The PDK used here is IHP SG13G2 with a modified .lib file: the timing, capacitance and power values were changed, while the .lef, .gds and wire RC files are unchanged. All results below are for the modified .lib, and differ from what the original PDK gives.

<file path="src/rtl/pipeline_stall_ctrl_if.sv">
// Handshake bundle between the hazard/multdiv sources and the stall controller.
// The controller drives pipeline-latch enables, bubble controls and status.
interface pipeline_stall_ctrl_if #(
  parameter int PERF_W = 16
);
  logic              hazard;
  logic              branch_x;
  logic              md_start_x;
  logic              md_ready;
  logic              pc_en;
  logic              fd_en;
  logic              dx_en;
  logic              xm_en;
  logic              mw_en;
  logic              fd_flush;
  logic              dx_bubble;
  logic              xm_bubble;
  logic              md_busy;
  logic              md_timeout;
  logic [PERF_W-1:0] stall_cycles;

  modport master (
    output hazard, branch_x, md_start_x, md_ready,
    input  pc_en, fd_en, dx_en, xm_en, mw_en,
    input  fd_flush, dx_bubble, xm_bubble,
    input  md_busy, md_timeout, stall_cycles
  );

  modport slave (
    input  hazard, branch_x, md_start_x, md_ready,
    output pc_en, fd_en, dx_en, xm_en, mw_en,
    output fd_flush, dx_bubble, xm_bubble,
    output md_busy, md_timeout, stall_cycles
  );
endinterface

</file>
<file path="src/rtl/pipeline_stall_ctrl.sv">
// Stall/flush sequencer for a 5-stage pipeline: zero-latency controls from state and inputs.
// Multi-cycle mult/div ops hold F/D/X until ready or a forced timeout release.
module pipeline_stall_ctrl #(
  parameter int MD_TIMEOUT = 40,
  parameter int CNT_W      = 6,
  parameter int PERF_W     = 16
) (
  input  logic                  clock,
  input  logic                  reset_n,
  pipeline_stall_ctrl_if.slave  bus
);

  typedef enum logic {RUN = 1'b0, MD_WAIT = 1'b1} state_t;

  state_t            state_q, state_d;
  logic [CNT_W-1:0]  md_cnt_q, md_cnt_d;
  logic              lu_done_q, lu_done_d;
  logic              md_tmo_q, md_tmo_d;
  logic [PERF_W-1:0] stall_q;

  logic pc_en_c, fd_en_c, dx_en_c, xm_en_c, mw_en_c;
  logic fd_flush_c, dx_bubble_c, xm_bubble_c;

  always_comb begin
    state_d     = state_q;
    md_cnt_d    = md_cnt_q;
    lu_done_d   = 1'b0;
    md_tmo_d    = 1'b0;
    pc_en_c     = 1'b1;
    fd_en_c     = 1'b1;
    dx_en_c     = 1'b1;
    xm_en_c     = 1'b1;
    mw_en_c     = 1'b1;
    fd_flush_c  = 1'b0;
    dx_bubble_c = 1'b0;
    xm_bubble_c = 1'b0;

    if (!reset_n) begin
      // Latches keep loading so the pipeline fills with NOPs during reset.
      fd_flush_c  = 1'b1;
      dx_bubble_c = 1'b1;
      xm_bubble_c = 1'b1;
      state_d     = RUN;
      md_cnt_d    = '0;
    end else begin
      case (state_q)
        RUN: begin
          if (bus.branch_x) begin
            fd_flush_c  = 1'b1;
            dx_bubble_c = 1'b1;
          end else if (bus.md_start_x && !bus.md_ready) begin
            pc_en_c     = 1'b0;
            fd_en_c     = 1'b0;
            dx_en_c     = 1'b0;
            xm_bubble_c = 1'b1;
            state_d     = MD_WAIT;
            md_cnt_d    = CNT_W'(1);
          end else begin
            // Remembered while hazard stays high so the load-use stall is one cycle only.
            lu_done_d = bus.hazard;
            if (bus.hazard && !lu_done_q) begin
              pc_en_c     = 1'b0;
              fd_en_c     = 1'b0;
              dx_bubble_c = 1'b1;
            end
          end
        end
        MD_WAIT: begin
          if (bus.md_ready) begin
            state_d  = RUN;
            md_cnt_d = '0;
          end else begin
            pc_en_c     = 1'b0;
            fd_en_c     = 1'b0;
            dx_en_c     = 1'b0;
            xm_bubble_c = 1'b1;
            if (md_cnt_q == CNT_W'(MD_TIMEOUT - 1)) begin
              state_d  = RUN;
              md_cnt_d = '0;
              md_tmo_d = 1'b1;
            end else begin
              md_cnt_d = md_cnt_q + CNT_W'(1);
            end
          end
        end
        default: state_d = RUN;
      endcase
    end
  end

  always_ff @(posedge clock) begin
    if (!reset_n) begin
      state_q   <= RUN;
      md_cnt_q  <= '0;
      lu_done_q <= 1'b0;
      md_tmo_q  <= 1'b0;
      stall_q   <= '0;
    end else begin
      state_q   <= state_d;
      md_cnt_q  <= md_cnt_d;
      lu_done_q <= lu_done_d;
      md_tmo_q  <= md_tmo_d;
      if (!pc_en_c && (stall_q != {PERF_W{1'b1}})) begin
        stall_q <= stall_q + PERF_W'(1);
      end
    end
  end

  assign bus.pc_en        = pc_en_c;
  assign bus.fd_en        = fd_en_c;
  assign bus.dx_en        = dx_en_c;
  assign bus.xm_en        = xm_en_c;
  assign bus.mw_en        = mw_en_c;
  assign bus.fd_flush     = fd_flush_c;
  assign bus.dx_bubble    = dx_bubble_c;
  assign bus.xm_bubble    = xm_bubble_c;
  assign bus.md_busy      = (state_q == MD_WAIT);
  assign bus.md_timeout   = md_tmo_q;
  assign bus.stall_cycles = stall_q;

endmodule

</file>
<file path="src/flat_wrapper.sv">
// flat-port wrapper written by rule: the top's interface ports become plain ports
module pipeline_stall_ctrl_flat 
#(
  parameter int MD_TIMEOUT = 40,
  parameter int CNT_W      = 6,
  parameter int PERF_W     = 16
)
  (clock, reset_n, bus_hazard, bus_branch_x, bus_md_start_x, bus_md_ready, bus_pc_en, bus_fd_en, bus_dx_en, bus_xm_en, bus_mw_en, bus_fd_flush, bus_dx_bubble, bus_xm_bubble, bus_md_busy, bus_md_timeout, bus_stall_cycles);
  pipeline_stall_ctrl_if #(.PERF_W(PERF_W)) bus_i ();
  input  logic clock;
  input  logic reset_n;
  input wire logic [$bits(bus_i.hazard)-1:0] bus_hazard;
  input wire logic [$bits(bus_i.branch_x)-1:0] bus_branch_x;
  input wire logic [$bits(bus_i.md_start_x)-1:0] bus_md_start_x;
  input wire logic [$bits(bus_i.md_ready)-1:0] bus_md_ready;
  output wire logic [$bits(bus_i.pc_en)-1:0] bus_pc_en;
  output wire logic [$bits(bus_i.fd_en)-1:0] bus_fd_en;
  output wire logic [$bits(bus_i.dx_en)-1:0] bus_dx_en;
  output wire logic [$bits(bus_i.xm_en)-1:0] bus_xm_en;
  output wire logic [$bits(bus_i.mw_en)-1:0] bus_mw_en;
  output wire logic [$bits(bus_i.fd_flush)-1:0] bus_fd_flush;
  output wire logic [$bits(bus_i.dx_bubble)-1:0] bus_dx_bubble;
  output wire logic [$bits(bus_i.xm_bubble)-1:0] bus_xm_bubble;
  output wire logic [$bits(bus_i.md_busy)-1:0] bus_md_busy;
  output wire logic [$bits(bus_i.md_timeout)-1:0] bus_md_timeout;
  output wire logic [$bits(bus_i.stall_cycles)-1:0] bus_stall_cycles;
  assign bus_i.hazard = bus_hazard;
  assign bus_i.branch_x = bus_branch_x;
  assign bus_i.md_start_x = bus_md_start_x;
  assign bus_i.md_ready = bus_md_ready;
  assign bus_pc_en = bus_i.pc_en;
  assign bus_fd_en = bus_i.fd_en;
  assign bus_dx_en = bus_i.dx_en;
  assign bus_xm_en = bus_i.xm_en;
  assign bus_mw_en = bus_i.mw_en;
  assign bus_fd_flush = bus_i.fd_flush;
  assign bus_dx_bubble = bus_i.dx_bubble;
  assign bus_xm_bubble = bus_i.xm_bubble;
  assign bus_md_busy = bus_i.md_busy;
  assign bus_md_timeout = bus_i.md_timeout;
  assign bus_stall_cycles = bus_i.stall_cycles;
  pipeline_stall_ctrl #(.MD_TIMEOUT(MD_TIMEOUT), .CNT_W(CNT_W), .PERF_W(PERF_W)) u_core (.clock(clock), .reset_n(reset_n), .bus(bus_i));
endmodule
</file>
<file path="config.mk">
export PLATFORM = ihp-sg13g2
export DESIGN_NAME = pipeline_stall_ctrl_flat
export DESIGN_NICKNAME = d
export VERILOG_FILES = /design/src/rtl/pipeline_stall_ctrl_if.sv /design/src/rtl/pipeline_stall_ctrl.sv /design/src/flat_wrapper.sv
export SDC_FILE = /design/constraint.sdc
export NUM_CORES = 1
export LEC_CHECK = 0
export BUFFER_PORTS_ARGS = -buffer_cell sg13g2_buf_2
export CORE_UTILIZATION = 54
export CTS_BUF_LIST = sg13g2_buf_4
export DETAILED_ROUTE_END_ITERATION = 7
export LIB_FILES = /design/modified/sg13g2_stdcell_typ_1p20V_25C.lib
export PLACE_DENSITY = 0.8
export SLEW_MARGIN = 10
export SYNTH_ARGS = -nofsm -noshare
export SYNTH_HDL_FRONTEND = slang
export SYNTH_SLANG_ARGS = --single-unit
</file>
<file path="constraint.sdc">
create_clock -name clock -period 6.7 [get_ports clock]
set_input_delay 1.34 -clock clock [delete_from_list [all_inputs] [get_ports clock]]
set_output_delay 1.34 -clock clock [all_outputs]
set_load 0.005 [all_outputs]
</file>
<file path="ihp-sg13g2_excerpts/config.mk">
# Some lines of ihp-sg13g2/config.mk
# The design's config.mk overrides what is set with ?=.
export DONT_USE_CELLS += \
sg13g2_lgcp_1 \
sg13g2_sighold \
sg13g2_slgcp_1 \
sg13g2_dfrbp_2
export MIN_ROUTING_LAYER    ?= Metal2
export MAX_ROUTING_LAYER    ?= Metal5
</file>
<file path="ihp-sg13g2_excerpts/tech.lef">
# Some lines of ihp-sg13g2/lef/sg13g2_tech.lef
LAYER Metal2
  TYPE ROUTING ;
  DIRECTION VERTICAL ;
  PITCH 0.48 ;
  WIDTH 0.20 ;
END Metal2
LAYER Metal3
  TYPE ROUTING ;
  DIRECTION HORIZONTAL ;
  PITCH 0.42 ;
  WIDTH 0.20 ;
END Metal3
LAYER Metal4
  TYPE ROUTING ;
  DIRECTION VERTICAL ;
  PITCH 0.48 ;
  WIDTH 0.20 ;
END Metal4
LAYER Metal5
  TYPE ROUTING ;
  DIRECTION HORIZONTAL ;
  PITCH 0.42 ;
  WIDTH 0.20 ;
END Metal5
# Some lines of ihp-sg13g2/lef/sg13g2_stdcell.lef
SITE CoreSite
  CLASS CORE ;
  SIZE 0.48 BY 3.78 ;
END CoreSite
</file>
<file path="ihp-sg13g2_excerpts/setRC.tcl">
# Some lines of ihp-sg13g2/setRC.tcl
# kohm/um and pF/um, for estimates until the routed wires are extracted.
set_layer_rc -layer Metal2 -resistance 2.53519E-03 -capacitance 1.69121E-04
set_layer_rc -layer Metal3 -resistance 1.54329E-03 -capacitance 1.82832E-04
set_layer_rc -layer Metal4 -resistance 6.31424E-04 -capacitance 1.66454E-04
set_layer_rc -layer Metal5 -resistance 6.84051E-04 -capacitance 8.57431E-05
set_wire_rc -signal -resistance 2.07259E-03 -capacitance 1.73072E-04
set_wire_rc -clock -resistance 2.48603E-03 -capacitance 1.44812E-04
</file>
<file path="ihp-sg13g2_excerpts/modified/cells.lib">
/* modified .lib: these are not the original PDK's values */
/* An excerpt, not the whole library; the values are the modified ones that the flow read. Cells:
   for some kinds of gate, the type with the most total area after synthesis (run 1). It also covers
   part of the worst setup path after synthesis (run 1). Delay tables are given for some arcs of
   that path, cut to the rows and columns near its slews and loads. The other tables are samples,
   cut to their first index points. Everything else is left out. */
/* /design/modified/sg13g2_stdcell_typ_1p20V_25C.lib (modified) */
library (sg13g2_stdcell_typ_1p20V_25C) {
  delay_model : table_lookup;
  capacitive_load_unit (1,pf);
  leakage_power_unit : "1pW";
  time_unit : "1ns";
  voltage_unit : "1V";
  input_threshold_pct_fall : 50;
  input_threshold_pct_rise : 50;
  nom_voltage : 1.2;
  output_threshold_pct_fall : 50;
  output_threshold_pct_rise : 50;
  slew_lower_threshold_pct_fall : 20;
  slew_lower_threshold_pct_rise : 20;
  slew_upper_threshold_pct_fall : 80;
  slew_upper_threshold_pct_rise : 80;
  power_lut_template (POWER_7x7ds1) {
    variable_1 : input_transition_time;
    variable_2 : total_output_net_capacitance;
  }
  lu_table_template (TIMING_DELAY_7x7ds1) {
    variable_1 : input_net_transition;
    variable_2 : total_output_net_capacitance;
  }
  power_lut_template (passive_POWER_7x1ds1) {
    variable_1 : input_transition_time;
  }
  cell (sg13g2_a21oi_1) {
    area : 9.072;
    cell_leakage_power : 91.5816;
    pin (Y) {
      direction : "output";
      function : "!((A1*A2)+B1)";
      max_capacitance : 0.3;
      timing () {
        related_pin : "A1";
        timing_sense : negative_unate;
        timing_type : combinational;
        cell_rise (TIMING_DELAY_7x7ds1) {
          index_1 ("0.0186, 0.0966, 0.174");
          index_2 ("0.001, 0.0234");
          values ( \
            "0.0797473, 0.303795", \
            "0.123501, 0.358975", \
            "0.147452, 0.405368" \
          );
        }
      }
    }
    pin (A1) {
      direction : "input";
      capacitance : 0.00367698;
      rise_capacitance : 0.00364282;
      fall_capacitance : 0.00371114;
    }
    pin (A2) {
      direction : "input";
      capacitance : 0.00372038;
      rise_capacitance : 0.0037769;
      fall_capacitance : 0.00366386;
    }
    pin (B1) {
      direction : "input";
      capacitance : 0.00351151;
      rise_capacitance : 0.00359754;
      fall_capacitance : 0.0034255;
    }
  }
  cell (sg13g2_and4_1) {
    area : 14.5152;
    cell_leakage_power : 116.97;
    pin (X) {
      direction : "output";
      function : "(A*B*C*D)";
      max_capacitance : 0.3;
      timing () {
        related_pin : "A";
        timing_sense : positive_unate;
        timing_type : combinational;
        cell_rise (TIMING_DELAY_7x7ds1) {
          index_1 ("0.0186, 0.0966, 0.174");
          index_2 ("0.001, 0.0234, 0.039");
          values ( \
            "0.133126, 0.23008, 0.283395", \
            "0.168316, 0.266073, 0.319293", \
            "0.197057, 0.295887, 0.349461" \
          );
        }
      }
    }
    pin (A) {
      direction : "input";
      capacitance : 0.00220389;
      rise_capacitance : 0.00219145;
      fall_capacitance : 0.00221632;
    }
    pin (B) {
      direction : "input";
      capacitance : 0.00232108;
      rise_capacitance : 0.00235314;
      fall_capacitance : 0.00228902;
    }
    pin (C) {
      direction : "input";
      capacitance : 0.00231681;
      rise_capacitance : 0.00235752;
      fall_capacitance : 0.00227609;
    }
    pin (D) {
      direction : "input";
      capacitance : 0.00232421;
      rise_capacitance : 0.0023737;
      fall_capacitance : 0.00227471;
    }
  }
  cell (sg13g2_buf_1) {
    area : 7.2576;
    cell_leakage_power : 114.73;
    pin (X) {
      direction : "output";
      function : "A";
      max_capacitance : 0.3;
      timing () {
        related_pin : "A";
        timing_sense : positive_unate;
        timing_type : combinational;
        cell_fall (TIMING_DELAY_7x7ds1) {
          index_1 ("0.0186, 0.0966");
          index_2 ("0.001, 0.0234, 0.039");
          values ( \
            "0.0542792, 0.111128, 0.147057", \
            "0.0880457, 0.1464, 0.182398" \
          );
        }
      }
    }
    pin (A) {
      direction : "input";
      capacitance : 0.002535;
      rise_capacitance : 0.00256786;
      fall_capacitance : 0.00250214;
    }
  }
  cell (sg13g2_dfrbpq_1) {
    area : 48.9888;
    cell_leakage_power : 357.361;
    pin (Q) {
      direction : "output";
      function : "IQ";
      max_capacitance : 0.3;
      timing () {
        related_pin : "CLK";
        timing_sense : non_unate;
        timing_type : rising_edge;
        cell_rise (TIMING_DELAY_7x7ds1) {
          index_1 ("0.0186, 0.0966");
          index_2 ("0.001, 0.0234, 0.039");
          values ( \
            "0.281362, 0.398801, 0.47677", \
            "0.348989, 0.467464, 0.545641" \
          );
        }
      }
    }
    pin (CLK) {
      direction : "input";
      capacitance : 0.00276968;
      rise_capacitance : 0.00296935;
      fall_capacitance : 0.00253673;
      internal_power () {
        rise_power (passive_POWER_7x1ds1) {
          index_1 ("0.0186, 0.0966");
          values ( \
            "0.0113782, 0.0109803" \
          );
        }
      }
    }
    pin (D) {
      direction : "input";
      capacitance : 0.00141962;
      rise_capacitance : 0.00140953;
      fall_capacitance : 0.00142972;
    }
    pin (RESET_B) {
      direction : "input";
      capacitance : 0.00508666;
      rise_capacitance : 0.00509659;
      fall_capacitance : 0.00507838;
    }
    ff (IQ,IQN) {
      clear : "RESET_B'";
      clocked_on : "CLK";
      next_state : "D";
    }
  }
  cell (sg13g2_inv_1) {
    area : 5.4432;
    cell_leakage_power : 61.7431;
    pin (Y) {
      direction : "output";
      function : "!(A)";
      max_capacitance : 0.3;
      timing () {
        related_pin : "A";
        timing_sense : negative_unate;
        timing_type : combinational;
        cell_fall (TIMING_DELAY_7x7ds1) {
          index_1 ("0.0186, 0.0966");
          index_2 ("0.001, 0.0234, 0.039");
          values ( \
            "0.0300245, 0.108944, 0.160978", \
            "0.0599231, 0.177953, 0.234778" \
          );
        }
      }
    }
    pin (A) {
      direction : "input";
      capacitance : 0.00321154;
      rise_capacitance : 0.0032695;
      fall_capacitance : 0.0031536;
    }
  }
  cell (sg13g2_mux2_1) {
    area : 18.144;
    cell_leakage_power : 209.388;
    pin (X) {
      direction : "output";
      function : "(!S*A0)+(S*A1)";
      max_capacitance : 0.3;
      timing () {
        related_pin : "A0";
        timing_sense : positive_unate;
        timing_type : combinational;
        cell_rise (TIMING_DELAY_7x7ds1) {
          index_1 ("0.0186, 0.0966");
          index_2 ("0.001, 0.0234, 0.039");
          values ( \
            "0.0863164, 0.163473, 0.211971", \
            "0.125117, 0.202637, 0.251241" \
          );
        }
      }
    }
    pin (A0) {
      direction : "input";
      capacitance : 0.00350349;
      rise_capacitance : 0.00355699;
      fall_capacitance : 0.00344998;
    }
    pin (A1) {
      direction : "input";
      capacitance : 0.00363461;
      rise_capacitance : 0.00368789;
      fall_capacitance : 0.00358132;
    }
    pin (S) {
      direction : "input";
      capacitance : 0.00636339;
      rise_capacitance : 0.0064217;
      fall_capacitance : 0.00630508;
    }
  }
  cell (sg13g2_nand2_1) {
    area : 7.2576;
    cell_leakage_power : 73.9335;
    pin (Y) {
      direction : "output";
      function : "!(A*B)";
      max_capacitance : 0.3;
      timing () {
        related_pin : "B";
        timing_sense : negative_unate;
        timing_type : combinational;
        cell_rise (TIMING_DELAY_7x7ds1) {
          index_1 ("0.0966, 0.174");
          index_2 ("0.001, 0.0234");
          values ( \
            "0.0590274, 0.150824", \
            "0.0745098, 0.189953" \
          );
        }
      }
    }
    pin (A) {
      direction : "input";
      capacitance : 0.00279935;
      rise_capacitance : 0.00283981;
      fall_capacitance : 0.00275889;
    }
    pin (B) {
      direction : "input";
      capacitance : 0.00288878;
      rise_capacitance : 0.00300315;
      fall_capacitance : 0.00277439;
    }
  }
  cell (sg13g2_nor2_1) {
    area : 7.2576;
    cell_leakage_power : 87.8989;
    pin (Y) {
      direction : "output";
      function : "!(A+B)";
      max_capacitance : 0.3;
      timing () {
        related_pin : "A";
        timing_sense : negative_unate;
        timing_type : combinational;
        cell_rise (TIMING_DELAY_7x7ds1) {
          index_1 ("0.0186, 0.0966");
          index_2 ("0.001, 0.0234");
          values ( \
            "0.0469816, 0.193667", \
            "0.0734839, 0.228525" \
          );
        }
      }
      internal_power () {
        related_pin : "B";
        rise_power (POWER_7x7ds1) {
          index_1 ("0.0186, 0.0966");
          index_2 ("0.001, 0.0234");
          values ( \
            "0.0025335, 0.00300736", \
            "0.00243888, 0.00272008" \
          );
        }
      }
    }
    pin (A) {
      direction : "input";
      capacitance : 0.00291905;
      rise_capacitance : 0.00289169;
      fall_capacitance : 0.00294641;
    }
    pin (B) {
      direction : "input";
      capacitance : 0.0028023;
      rise_capacitance : 0.00287306;
      fall_capacitance : 0.00273153;
    }
  }
  cell (sg13g2_o21ai_1) {
    area : 9.072;
    cell_leakage_power : 121.574;
    pin (Y) {
      direction : "output";
      function : "!((A1+A2)*B1)";
      max_capacitance : 0.3;
      timing () {
        related_pin : "A1";
        timing_sense : negative_unate;
        timing_type : combinational;
        cell_rise (TIMING_DELAY_7x7ds1) {
          index_1 ("0.0186, 0.0966");
          index_2 ("0.001, 0.0234, 0.039");
          values ( \
            "0.0661731, 0.221391, 0.327674", \
            "0.0943948, 0.253472, 0.360035" \
          );
        }
      }
    }
    pin (A1) {
      direction : "input";
      capacitance : 0.00293325;
      rise_capacitance : 0.00301384;
      fall_capacitance : 0.00285266;
    }
    pin (A2) {
      direction : "input";
      capacitance : 0.00290632;
      rise_capacitance : 0.00306896;
      fall_capacitance : 0.00274368;
    }
    pin (B1) {
      direction : "input";
      capacitance : 0.00279238;
      rise_capacitance : 0.00287067;
      fall_capacitance : 0.00271409;
    }
  }
  cell (sg13g2_or3_2) {
    area : 14.5152;
    cell_leakage_power : 216.389;
    pin (X) {
      direction : "output";
      function : "(A+B+C)";
      max_capacitance : 0.6;
    }
    pin (A) {
      direction : "input";
      capacitance : 0.00276669;
      rise_capacitance : 0.00277556;
      fall_capacitance : 0.00275781;
    }
    pin (B) {
      direction : "input";
      capacitance : 0.00269805;
      rise_capacitance : 0.00273527;
      fall_capacitance : 0.00266082;
    }
    pin (C) {
      direction : "input";
      capacitance : 0.00256448;
      rise_capacitance : 0.00266965;
      fall_capacitance : 0.00245931;
    }
  }
  cell (sg13g2_or4_1) {
    area : 14.5152;
    pin (X) {
      direction : "output";
      function : "(A+B+C+D)";
      max_capacitance : 0.3;
      timing () {
        related_pin : "B";
        timing_sense : positive_unate;
        timing_type : combinational;
        cell_fall (TIMING_DELAY_7x7ds1) {
          index_1 ("0.0186, 0.0966");
          index_2 ("0.001, 0.0234");
          values ( \
            "0.299186, 0.442626", \
            "0.342954, 0.486653" \
          );
        }
      }
    }
    pin (A) {
      direction : "input";
      capacitance : 0.002769;
      rise_capacitance : 0.00278309;
      fall_capacitance : 0.00275491;
    }
    pin (B) {
      direction : "input";
      capacitance : 0.00267195;
      rise_capacitance : 0.00270951;
      fall_capacitance : 0.0026344;
    }
    pin (C) {
      direction : "input";
      capacitance : 0.0026369;
      rise_capacitance : 0.00269145;
      fall_capacitance : 0.00258236;
    }
    pin (D) {
      direction : "input";
      capacitance : 0.00254905;
      rise_capacitance : 0.00266063;
      fall_capacitance : 0.00243747;
    }
  }
  cell (sg13g2_tiehi) {
    area : 7.2576;
    cell_leakage_power : 69.0987;
    pin (L_HI) {
      direction : "output";
      function : "1";
    }
  }
  cell (sg13g2_xnor2_1) {
    area : 14.5152;
    cell_leakage_power : 140.232;
    pin (Y) {
      direction : "output";
      function : "!(A^B)";
      max_capacitance : 0.3;
      timing () {
        related_pin : "A";
        timing_sense : non_unate;
        timing_type : combinational;
        cell_rise (TIMING_DELAY_7x7ds1) {
          index_1 ("0.0186, 0.0966");
          index_2 ("0.001, 0.0234, 0.039");
          values ( \
            "0.0652753, 0.223698, 0.331616", \
            "0.0983254, 0.2623, 0.370655" \
          );
        }
      }
      internal_power () {
        related_pin : "B";
        rise_power (POWER_7x7ds1) {
          index_1 ("0.0186, 0.0966, 0.174");
          index_2 ("0.001, 0.0234");
          values ( \
            "0.0081933, 0.00815925", \
            "0.00784599, 0.00800837", \
            "0.00785174, 0.00802273" \
          );
        }
      }
    }
    pin (A) {
      direction : "input";
      capacitance : 0.00511583;
      rise_capacitance : 0.00514603;
      fall_capacitance : 0.00508563;
    }
    pin (B) {
      direction : "input";
      capacitance : 0.00463036;
      rise_capacitance : 0.00464975;
      fall_capacitance : 0.00461098;
    }
  }
}
</file>
(results with the modified .lib)
# Word-level counts from Yosys, hierarchy flattened

Cells that the tools add are included.
W data, S select, Z words.

Register bits after elaboration: 25
Input port bits: 6
Output and inout bits: 26
Word-level logic and storage cells: 54

$add $sub $neg: 2
Eq/ne operators: 4
Multiplexer cells: 32
Bitwise logic cells: 2
Reductions and logical operators: 9

Operators with widths:

| operator                | number |
|---|---|
| $mux W6                 | 4 |
| $mux W1                 | 23 |
| $add A16 B1 Y16 const B | 1 |
| $ne A16 B16 Y1 const B  | 1 |
| $pmux W6 S2             | 1 |
| $pmux W1 S2             | 4 |
| $add A6 B1 Y6 const B   | 1 |
| $eq A6 B6 Y1 const B    | 1 |
| $reduce_or A4 Y1        | 1 |
| $logic_and A1 B1 Y1     | 3 |
| $logic_not A1 Y1        | 3 |
| $reduce_or A3 Y1        | 1 |
| $ne A2 B1 Y1 const B    | 1 |
| $ne A2 B2 Y1 const B    | 1 |
| $not A1 Y1              | 2 |
| $reduce_and A2 Y1       | 1 |

# Logic depth before layout (Yosys ltp)

Gate-level depths: netlist (run 1).

Depth in word-level cells: 9
Depth in mapped cells: 6
Depth with buffers taken out: 5

# Worst setup path after synthesis (run 1)

Ideal clock, no wire load.

Kind: input to output
Start point: input port reset_n
End point: output port bus_pc_en
Arrival: 2005 ps
Data required time: 5360 ps
Slack: 3355 ps
Stages: 5
Path buffers: 1
Cell sequence: inv_4 -> or4_1 -> nand2_1 -> inv_1 -> buf_1

Word-level cells in the longest chain between the ends: 1

Ends and longest elaborated chain:

| item            | RTL line           | source |
|---|---|---|
| start, declared | flat_wrapper.sv:11 | `input logic reset_n;` |
| $mux W1         | n/a                |  |
| end, declared   | flat_wrapper.sv:16 | `output wire logic [$bits(bus_i.pc_en)-1:0] bus_pc_en;` |

Every way passes these cells.

# Worst setup path in the final report (run 1)

Start point: input port reset_n
End point: output port bus_pc_en

Word-level cells in the longest chain between the ends: 1

Ends and longest elaborated chain:

| item    | RTL line                  | source |
|---|---|---|
| $mux W1 | pipeline_stall_ctrl.sv:38 | `if (!reset_n) begin` |

Every way passes these cells.

# The excerpt's cells in the synthesized netlist (run 1)

Cells by type:

| library cell                  | number | area of all instances (sq um) |
|---|---|---|
| dfrbpq_1                      | 25     | 1224.7 |
| nor2_1                        | 18     | 130.6 |
| xnor2_1                       | 9      | 130.6 |
| a21oi_1                       | 10     | 90.7 |
| nand2_1                       | 12     | 87.1 |
| and4_1                        | 4      | 58.1 |
| buf_1                         | 8      | 58.1 |
| inv_1                         | 10     | 54.4 |
| o21ai_1                       | 6      | 54.4 |
| mux2_1                        | 2      | 36.3 |
| or3_2                         | 1      | 14.5 |
| or4_1                         | 1      | 14.5 |
| tiehi                         | 1      | 7.3 |
| types not in the excerpt (17) | 50     | 549.7 |
| total                         | 157    | 2511.1 |

# Slew, load and delay along the worst setup path after synthesis (run 1)

Ideal clock, no wire load.

Kind: input to output
Input arrival: 1.3400 ns

Arcs:

| library cell | pins   | transitions  | slew at the input (ns) | load (pF) | arc delay (ns) |
|---|---|---|---|---|---|
| inv_4        | A to Y | rise to fall | 0.0000                 | 0.0237    | 0.0369 |
| or4_1        | B to X | fall to fall | 0.0317                 | 0.0100    | 0.3645 |
| nand2_1      | B to Y | fall to rise | 0.1065                 | 0.0093    | 0.0960 |
| inv_1        | A to Y | rise to fall | 0.0794                 | 0.0075    | 0.0851 |
| buf_1        | A to X | fall to fall | 0.0610                 | 0.0050    | 0.0830 |

Arrival: 2.0054 ns
Data required time: 5.3600 ns
Slack: 3.3546 ns

(results with the modified .lib)
==> reports/qor.txt, run 1 <==
status = completed
clock-pin slew on the worst setup and hold paths = 0.05 ns
clk_skew = 0.003516 ns
largest net degree at the start of global routing = 9
Max-Cap Viols = 0
fin crit period = 3.543 ns
Critical Path Start = reset_n
global-route wire length before repair = 7279 um
Area Growth Syn to Fin = 20.38%
GRT overflow = 0
CP endpoint kind = output pin
HPWL after DPL = 3562 um
ANT cells = 0
FF-to-FF Start = u_core.bus.stall_cycles[1]$_SDFFE_PN0P_
hold endpoint = u_core.md_cnt_q[2]$_SDFFE_PN0P_
Max Fanout on Critical Path = 5
critical path depth = 6
Setup Viol. Count Final = 0
gpl congestion = 0.4897
CTS tree = done
worst r2r path cells = 5
Leakage Power = 0.1016 uW
# DRC = 0
mean post-synth cell area = 15.99 um2
CP delay by family, top = simple AND/OR/NAND/NOR gates
Placed Cells = 208
pwr dens = 95.63 mW/mm2
vias after detailed routing = 1180
Metal3 WL = 1953 um
fin crit share = 0.5288
fin area = 0.003023 mm2
worst slew pin tran = 0.7602 ns
Core Area = 0.004349 mm2
DR WL Metal4 = 80 um
HP Start = u_core.md_cnt_q[2]$_SDFFE_PN0P_
die area = 0.01065 mm2
WP data arrival = 2.20 ns
IO Port Bufs = 29
Tot GR Track Use = 0.06277
CP most frequent cell = buf_2
Worst setup SP type = input pin
Mapped Area = 0.002511 mm2
starting density of the core = 0.5774
gate count of the mapped netlist = 157
WP buf/inv = 4
CTS resizes = 0
CTS H-Tree Depth = 2
CTS Buf Count = 5
CP max stage delay = 0.38 ns
Achievable Freq = 282.3 MHz
filler instances = 219
Final Hold Violating Endpoints = 0
Slew HR = 0.6968
postcts setup bufs = 0
DR vias/cell = 5.463
FP Rows = 17
Final Slew Violations = 0
Initial DRT Pass Iterations = 4
hold_buf cts = 0
Die Wd = 103.2 um
count of different cell masters after synthesis = 30
PnR Total Power = 289.1 uW
worst reg-to-reg setup slack = 4.22 ns
register area share after synthesis = 0.4877
worst path required time = 5.36 ns
Hold Path Stages = 2
HP Class = reg2reg
RSZ-0062 raised after global routing = false
initial antenna violation count = 0
Synthesis Warnings = 1
multi-input logic area = 0.001156 mm2
root buffer cell = buf_4
IO Pins = 32
post-place instance area = 0.002934 mm2
wire length on Metal2 = 2440 um
clk sinks = 25
Reg-to-Reg End = u_core.bus.stall_cycles[10]$_SDFFE_PN0P_
Finished Layout Cells = 216
Die H = 103.2 um
clock latency on the worst-skew pair = 0.21 ns
max-fanout violation count = 0
CP Cell Sequence = buf_2 -> inv_4 -> or4_1 -> nand2_1 -> inv_1 -> buf_2
synthesis-stage register bit count = 25
Fin Hold WS = 0.5601 ns
initial detailed-routing violation count = 88
share of post-route cells with drive strength above 1 = 0.1759
slowest CP cell = or4_1
Sequential Area = 0.001225 mm2
critical path class = in2out
WL/cell = 20.71 um
setup TNS = 0 ns
tap cells = 0
vias in the first global route = 1182
fin nets = 221
final WL = 4473 um
Antenna Violating Nets Remaining = 0
clk buf depth = 2
maximum vdd drop = 0.0004229 V
-- state kept, by name, summed over array words and instances, names as in the netlist --
signal                   cells
u_core.md_cnt_q              6
u_core.bus.md_timeout        1
u_core.bus.stall_cycles     16
u_core.lu_done_q             1
u_core.bus.md_busy           1
-- worst max-delay path by stage --
stage / to / slack (ns)
final: bus_pc_en / 3.16
after global routing: bus_pc_en / 3.02
after detailed placement: bus_pc_en / 3.15
after CTS: bus_pc_en / 3.14
after floorplan: bus_pc_en / 3.35
after global placement: bus_fd_en / 3.18
-- layer usage --
layer | GRT usage | vias to the layer above | share of wire
Metal5 | 0 | - | 0
Metal4 | 0 | 0 | 0.018
Metal3 | 0.09440 | 18 | 0.44
Metal2 | 0.1663 | 514 | 0.55
Metal1 | - | 648 | -
-- cell type report --
class | instances | area share
Timing Repair Buffer | 33 | 0.09664
Tie cell | 27 | 0.06483
Clock inverter | 3 | 0.005402
Sequential cell | 25 | 0.4052
Multi-Input combinational cell | 112 | 0.3824
Inverter | 11 | 0.02161
Clock buffer | 5 | 0.02401
-- synthesized netlist by cell type --
master / instances / area, um2
a21oi_1: 10 / 90.72
xnor2_1: 9 / 130.6
nor3_1: 7 / 63.50
or3_2: 1 / 14.52
nor4_1: 2 / 21.77
o21ai_1: 6 / 54.43
and3_1: 4 / 50.80
nand2b_1: 2 / 18.14
dfrbpq_1: 25 / 1225
nand3b_1: 1 / 12.70
nand2b_2: 1 / 14.52
mux2_1: 2 / 36.29
a21o_1: 3 / 38.10
a221oi_1: 6 / 87.09
inv_1: 10 / 54.43
nor2_1: 18 / 130.6
nand4_1: 3 / 32.66
buf_1: 8 / 58.06
nand3_1: 5 / 45.36
and2_1: 5 / 45.36
mux2_2: 1 / 19.96
tiehi: 1 / 7.258
inv_4: 1 / 10.89
and4_1: 4 / 58.06
nand2_1: 12 / 87.09
nor2b_1: 6 / 54.43
or4_1: 1 / 14.52
xor2_1: 1 / 14.52
a22oi_1: 1 / 10.85
or2_1: 1 / 9.072
-- metrics by stage --
stage,utilization,setup WS (ns)
final,0.6950,3.157
after global routing,0.6950,3.025
after CTS,0.6950,3.137
after detailed placement,0.6746,3.154
after global placement,0.6746,3.178
after floorplan,-,3.355
-- cells by family after synthesis --
group	Yosys count	share of synthesized area
AND/OR/NAND/NOR	73	0.2681
other	1	0.002890
flip-flops	25	0.4877
XOR/XNOR	10	0.05780
AO/OA/AOI/OAI	26	0.1120
buffers and inverters	19	0.04913
multiplexers	3	0.02240
-- worst register-to-register path, stage delays in order, from the launching register on --
cell	delay (ns)
dfrbpq_1	0.44
and4_1	0.31
nand4_1	0.27
a221oi_1	0.66
a21o_1	0.44
a21oi_1	0.13
-- cell usage in the layout, fill, tap and decap left out, types with 2 or more instances in the layout --
cell      instances
buf_2            29
tiehi            27
dfrbpq_1         25
nor2_1           18
inv_1            13
nand2_1          12
a21oi_1          10
xnor2_1           9
nor3_1            7
nor2b_1           6
o21ai_1           6
a221oi_1          6
nand3_1           5
and2_1            5
buf_4             5
and4_1            4
and3_1            4
buf_1             4
nand4_1           3
a21o_1            3
nor4_1            2
mux2_1            2
nand2b_1          2
-- report_power, final --
part	internal, uW	switching [uW]
Clock	27.7	33.7
Combinational	6.44	9.77
Sequential	210	1.68
Total	244	45.1
(Power assumes the default switching activity.)
==> inputs of run 2 (changes only) <==
clock period = 3.4 ns   (was 6.7 ns; I/O delays follow)
(results with the modified .lib)
==> run 2 against run 1 <==
  * Wire length rose by 0.67%
  * Design area did not move
  * Final cell count did not move
  * Critical path type is now in2reg
==> reports/qor.txt, run 2 (synthesized netlist as in run 1, its figures left out) <==
root buffer cell = buf_4
post-place instance area = 0.002934 mm2 (unchanged)
Fin Hold WS = 0.5481 ns (-0.01201 ns)
Die Wd = 103.2 um (unchanged)
gr busiest metal = Metal2
postcts setup bufs = 0 (unchanged)
Max-Cap Viols = 0 (unchanged)
Slew HR = 0.6811 (-0.01575)
final WL = 4503 um (+0.67%)
fin crit share = 0.7792
hold_buf cts = 0 (unchanged)
Hold Path Stages = 2 (unchanged)
clk_skew = 0.002871 ns (-0.0006456 ns)
max-fanout violation count = 0 (unchanged)
largest net degree at the start of global routing = 9 (unchanged)
FP Rows = 17 (unchanged)
Area Growth Syn to Fin = 20.38% (unchanged)
RSZ-0062 raised after global routing = false
initial detailed-routing violation count = 111 (+26%)
pwr dens = 189.2 mW/mm2 (+98%)
setup TNS = 0 ns (unchanged)
max reg flops = 16 (unchanged)
WP buf/inv = 2 (-2)
multi-input logic area = 0.001156 mm2 (unchanged)
HPWL after DPL = 3578 um (+0.45%)
DR vias/cell = 5.630 (+3.1%)
Sequential Area = 0.001225 mm2 (unchanged)
IO Pins = 32 (unchanged)
vias in the first global route = 1213 (+2.6%)
Initial DRT Pass Iterations = 4 (unchanged)
Comb pwr share = 0.056 (about the same)
Clock power frac = 0.216 (+0.004)
fin area = 0.003023 mm2 (unchanged)
Antenna Violating Nets Remaining = 0 (unchanged)
initial antenna violation count = 0 (unchanged)
Die H = 103.2 um (unchanged)
Leakage Power = 0.1025 uW (+0.93%)
CTS tree = done
worst reg-to-reg setup slack = 0.84 ns (-3.38 ns)
GRT overflow = 0 (unchanged)
share of post-route cells with drive strength above 1 = 0.1759 (unchanged)
maximum vdd drop = 0.001578 V (+270%)
worst r2r path cells = 5 (unchanged)
Pint = 480.5 uW (+97%)
WP data arrival = 2.62 ns (+0.42 ns)
tap cells = 0 (unchanged)
clock latency on the worst-skew pair = 0.21 ns (about the same)
worst path required time = 3.37 ns (-1.99 ns)
GRT Metal2 Usage = 0.1672 (+0.0009187)
DP Worst Slack = 0.4760 ns (-2.678 ns)
Final Hold Violating Endpoints = 0 (unchanged)
Final Slew Violations = 0 (unchanged)
CTS H-Tree Depth = 2 (unchanged)
PnR Total Power = 572.0 uW (+98%)
GR Util Metal4 = 0 (unchanged)
status = completed
gpl congestion = 0.4905 (+0.16%)
slowest CP cell = a221oi_1
Sw Ratio = 0.1597 (+0.003693)
Achievable Freq = 377.5 MHz
Reg-to-Reg End = u_core.bus.stall_cycles[10]$_SDFFE_PN0P_
CP delay by family, top = compound AO/OA/AOI/OAI gates
clk buf depth = 2 (unchanged)
clock-pin slew on the worst setup and hold paths = 0.05 ns (about the same)
most frequent cells in the layout = buf_2 (29), tiehi (27), dfrbpq_1 (25)
global-route wire length before repair = 7473 um (+2.7%)
Tot GR Track Use = 0.06424 (+0.001471)
starting density of the core = 0.5774 (unchanged)
fin nets = 221 (unchanged)
HP Start = u_core.bus.stall_cycles[6]$_SDFFE_PN0P_
Worst setup SP type = input pin
FF-to-FF Start = u_core.bus.stall_cycles[0]$_SDFFE_PN0P_
PnR worst setup slack = 0.7507 ns (-2.406 ns)
Max Fanout on Critical Path = 7 (+2)
die area = 0.01065 mm2 (unchanged)
critical path class = in2reg
Psw = 91.34 uW (+100%)
CTS Buf Count = 5 (unchanged)
CP Cell Sequence = buf_2 -> inv_4 -> or4_1 -> a221oi_1 -> a21o_1 -> a21oi_1
vias after detailed routing = 1216 (+3.1%)
CP max stage delay = 0.77 ns (+0.39 ns)
hold endpoint = u_core.bus.stall_cycles[6]$_SDFFE_PN0P_
IO Port Bufs = 29 (unchanged)
filler instances = 219 (unchanged)
HP Class = reg2reg
CP endpoint kind = flip-flop
sequential share of power = 0.728 (-0.003)
WL/cell = 20.85 um (+0.67%)
most common cell after layout, fill and taps aside = buf_2
clk sinks = 25 (unchanged)
Setup Viol. Count Final = 0 (unchanged)
grt Metal3 use = 0.09881 (+0.004414)
ANT cells = 0 (unchanged)
fin crit period = 2.649 ns
Core Area = 0.004349 mm2 (unchanged)
worst slew pin tran = 0.7997 ns (+0.03950 ns)
CTS resizes = 0 (unchanged)
# DRC = 0 (unchanged)
[run 2: cell counts in the layout (fill, tap and decap cells not counted)]
Identical to the previous run, type by type.
[run 2: power by group through the flow]
stage / registers [uW] / logic, uW / clock network, uW
CTS: 416 / 31.6 / 128
global route: 416 / 36.4 / 139
detailed placement: 423 / 31.4 / 0
global placement: 422 / 30.5 / 0
finish: 416 / 32.0 / 124
floorplan: 422 / 20.0 / 0
[run 2: how the worst max path moves through the flow]
stage	to	from	cells after the start
6_report	u_core.bus.stall_cycles[10]$_SDFFE_PN0P_	reset_n	6
5_1_grt	u_core.bus.stall_cycles[10]$_SDFFE_PN0P_	reset_n	6
4_1_cts	u_core.bus.stall_cycles[10]$_SDFFE_PN0P_	reset_n	6
3_5_place_dp	u_core.bus.stall_cycles[10]$_SDFFE_PN0P_	reset_n	6
3_3_place_gp	u_core.bus.stall_cycles[11]$_SDFFE_PN0P_	reset_n	6
2_1_floorplan	u_core.bus.stall_cycles[11]$_SDFFE_PN0P_	reset_n	5
[run 2: metrics by stage]
step | util | cells
3_5_place_dp | 0.6746 | 208
4_1_cts | 0.6950 | 216
5_1_grt | 0.6950 | 216
2_1_floorplan | - | 183
6_report | 0.6950 | 216
3_3_place_gp | 0.6746 | 208
[run 2: area by class of cell]
| class | instances | share of cell area |
|---|---|---|
| clock buffers | 5 | 0.02401 |
| clock inverters | 3 | 0.005402 |
| inverters | 11 | 0.02161 |
| multi-input cells | 112 | 0.3824 |
| flip-flops and latches | 25 | 0.4052 |
| tie cells | 27 | 0.06483 |
| repair buffers | 33 | 0.09664 |
[run 2: layer usage]
metal   wire length, um  vias up  share of wire
Metal5                0        -              0
Metal4              111        0          0.025
Metal3             1953       29           0.43
Metal2             2438      538           0.54
Metal1                -      649              -
[run 2: tightest hold or removal path, delay by kind of cell, from the launching register on]
kind,cells,cell delay (ns)
AND/OR/NAND/NOR,2,0.14
flip-flops,1,0.36
==> inputs of run 3 (changes only) <==
ABC_AREA = 1   (was unset)
CORE_UTILIZATION = 51   (was 54)
PLACE_DENSITY = 0.79   (was 0.8)
clock period = 2.3 ns   (was 3.4 ns; I/O delays follow)
(results with the modified .lib)
==> run 3 against run 2 <==
  * Synthesized area rose by 4.3%
  * Design area rose by 7.3%
  * Largest power group unchanged
  * Worst setup slack got worse by 0.57 ns
  * Non-clock buffer count rose by 14
  * Synthesized cell count rose by 25%
  * Register-to-register slack got worse by 0.65 ns
  * Sequential cell count did not move
  * Global-route usage fell by 0.50 points
==> reports/qor.txt, run 3 <==
Area contributors post-synth = dfrbpq_1 (47%), nor2_1 (10%), inv_1 (7.1%), nand2_1 (6.1%), o21ai_1 (5.2%)
fin nets = 275 (+24%)
global-route wire length before repair = 7372 um (-1.4%)
DR WL Metal4 = 101 um (-9.0%)
initial detailed-routing violation count = 47 (-58%)
synthesis-stage register bit count = 25 (unchanged)
CTS tree = done
hold endpoint = u_core.lu_done_q$_SDFF_PP0_
Tot GR Track Use = 0.05927 (-0.004975)
most frequent cells in the layout = inv_1 (35), nor2_1 (35), buf_2 (32)
worst r2r path cells = 10 (+5)
Achievable Freq = 472.9 MHz
Mapped Area = 0.002618 mm2 (+4.3%)
max reg flops = 16 (unchanged)
gpl congestion = 0.4922 (+0.35%)
top cell type's share of synthesized area = 0.4678 (-0.01994)
max-fanout violation count = 0 (unchanged)
WL/cell = 17.16 um (-18%)
fin crit share = 0.9194
HPWL after DPL = 3729 um (+4.2%)
HP Start = bus_hazard
most frequent cells after synthesis = nor2_1 (36), inv_1 (34), dfrbpq_1 (25)
starting density of the core = 0.5417 (-0.03572)
share of post-route cells with drive strength above 1 = 0.1926 (+0.01667)
HP Class = in2reg
CP endpoint kind = flip-flop
Synthesis Warnings = 1 (unchanged)
pwr dens = 260.8 mW/mm2 (+38%)
clock latency on the worst-skew pair = 0.21 ns (about the same)
status = completed
worst slew pin tran = 0.2270 ns (-0.5727 ns)
Initial DRT Pass Iterations = 4 (unchanged)
most common cell in the netlist = nor2_1
FP Rows = 18 (+1)
hold_buf cts = 0 (unchanged)
root buffer cell = buf_4
count of different cell masters after synthesis = 24 (-20%)
Reg-to-Reg End = u_core.bus.stall_cycles[6]$_SDFFE_PN0P_
Final Slew Violations = 0 (unchanged)
Max Fanout on Critical Path = 7 (unchanged)
Worst setup SP type = flip-flop
# DRC = 0 (unchanged)
worst path required time = 2.29 ns (-1.08 ns)
Core Area = 0.004834 mm2 (+11%)
Metal3 WL = 2194 um (+12%)
vias after detailed routing = 1330 (+9.4%)
Antenna Violating Nets Remaining = 0 (unchanged)
Die H = 106.7 um (+3.4%)
Area Growth Syn to Fin = 23.91%
Setup Viol. Count Final = 0 (unchanged)
mean post-synth cell area = 13.29 um2 (-17%)
initial antenna violation count = 0 (unchanged)
clk buf depth = 2 (unchanged)
clk sinks = 25 (unchanged)
Hold Path Stages = 2 (unchanged)
largest net degree at the start of global routing = 9 (unchanged)
CTS Buf Count = 5 (unchanged)
FF-to-FF Start = u_core.bus.stall_cycles[2]$_SDFFE_PN0P_
PnR Total Power = 846.1 uW (+48%)
fin crit period = 2.115 ns
clock-pin slew on the worst setup and hold paths = 0.05 ns (about the same)
cell accounting for the most synthesized area = dfrbpq_1
Fin Hold WS = 0.4622 ns (-0.08593 ns)
Final Hold Violating Endpoints = 0 (unchanged)
wire length on Metal2 = 2338 um (-4.1%)
vias in the first global route = 1362 (+12%)
clk_skew = 0.008579 ns (+0.005709 ns)
gate count of the mapped netlist = 197 (+25%)
Die Wd = 106.7 um (+3.4%)
critical path class = reg2reg
IO Port Bufs = 29 (unchanged)
tap cells = 0 (unchanged)
Slew HR = 0.9095 (+0.2284)
GRT overflow = 0 (unchanged)
DR vias/cell = 4.926 (-13%)
die area = 0.01137 mm2 (+6.8%)
IO Pins = 32 (unchanged)
ANT cells = 0 (unchanged)
Max-Cap Viols = 0 (unchanged)
final WL = 4634 um (+2.9%)
Leakage Power = 0.1200 uW (+17%)
CTS H-Tree Depth = 2 (unchanged)
Post-synth top flop = dfrbpq_1
worst reg-to-reg setup slack = 0.19 ns (-0.65 ns)
WP data arrival = 2.10 ns (-0.52 ns)
maximum vdd drop = 0.003007 V (+91%)
register area share after synthesis = 0.4678 (-0.01994)
Final Util = 0.6712 (-0.02386)
run 3: changes by cell type after synthesis, sizes merged, moves of 9 or more:
cell / previous run / this run
inv: 11 / 34
nor2: 18 / 36
nand2: 12 / 24
nor3: 7 / 17
o21ai: 6 / 15
run 3: how the worst max path moves through the flow:
stage	startpoint	end	slack, ns
6_report	u_core.bus.stall_cycles[2]$_SDFFE_PN0P_	u_core.bus.stall_cycles[6]$_SDFFE_PN0P_	0.19
5_1_grt	u_core.bus.stall_cycles[0]$_SDFFE_PN0P_	u_core.bus.stall_cycles[0]$_SDFFE_PN0P_	-0.02
4_1_cts	u_core.bus.md_busy$_SDFF_PN0_	bus_fd_en	0.02
3_5_place_dp	u_core.bus.stall_cycles[2]$_SDFFE_PN0P_	u_core.bus.stall_cycles[12]$_SDFFE_PN0P_	0.09
3_3_place_gp	u_core.bus.stall_cycles[0]$_SDFFE_PN0P_	u_core.bus.stall_cycles[12]$_SDFFE_PN0P_	0.05
2_1_floorplan	u_core.bus.stall_cycles[1]$_SDFFE_PN0P_	u_core.bus.stall_cycles[1]$_SDFFE_PN0P_	0.39
run 3: repair_timing:
item / CTS / global route
endpoints found under the setup margin: 0 / 18
resized for setup: 0 / 7
endpoints found under the hold margin: 0 / 0
setup buffers: 0 / 7
run 3: cell type report:
cell class | instances | area, um2
fill | 268 | 1589
clock inverter | 3 | 16.33
multi-input combinational | 129 | 1134
inverter | 34 | 188.7
timing repair buffer | 47 | 406.4
sequential | 25 | 1230
tie | 27 | 196.0
clock buffer | 5 | 72.58
run 3: kinds of logic after synthesis:
family                 share of synthesized area
AND/OR/NAND/NOR                           0.3576
buffers and inverters                    0.09771
flip-flops                                0.4678
AO/OA/AOI/OAI                            0.06305
XOR/XNOR                                 0.01109
other                                   0.002772
run 3: where the power goes:
group | total [uW] | switching, uW | internal (uW)
clock | 177 | 96.1 | 80.7
sequential | 617 | 3.76 | 613
combinational | 52.6 | 31.3 | 21.3
total | 846 | 131 | 715
run 3: worst max-delay path, stage by stage (launching register included):
cell and delay, ns:
dfrbpq_2 0.38, nand3_1 0.16, nor3_2 0.16, nand4_1 0.19
nor3_2 0.16, nand4_1 0.23, nor3_2 0.19, buf_2 0.17
buf_1 0.14, o21ai_1 0.07, nor2_1 0.07
run 3: stage by stage:
step	setup slack (ns)	instance area (um2)	setup TNS [ns]	std cells
after global routing	-0.02062	3244	-0.07905	270
final	0.1855	3244	0	270
after global placement	0.05109	3086	0	255
after floorplan	0.3922	2807	0	223
after CTS	0.02119	3175	0	263
after detailed placement	0.08713	3086	0	255
run 3: layer usage:
layer | part of all wire | track usage
Metal2 | 0.50 | 0.1420
Metal3 | 0.47 | 0.09980
Metal4 | 0.022 | 0
Metal5 | 0 | 0
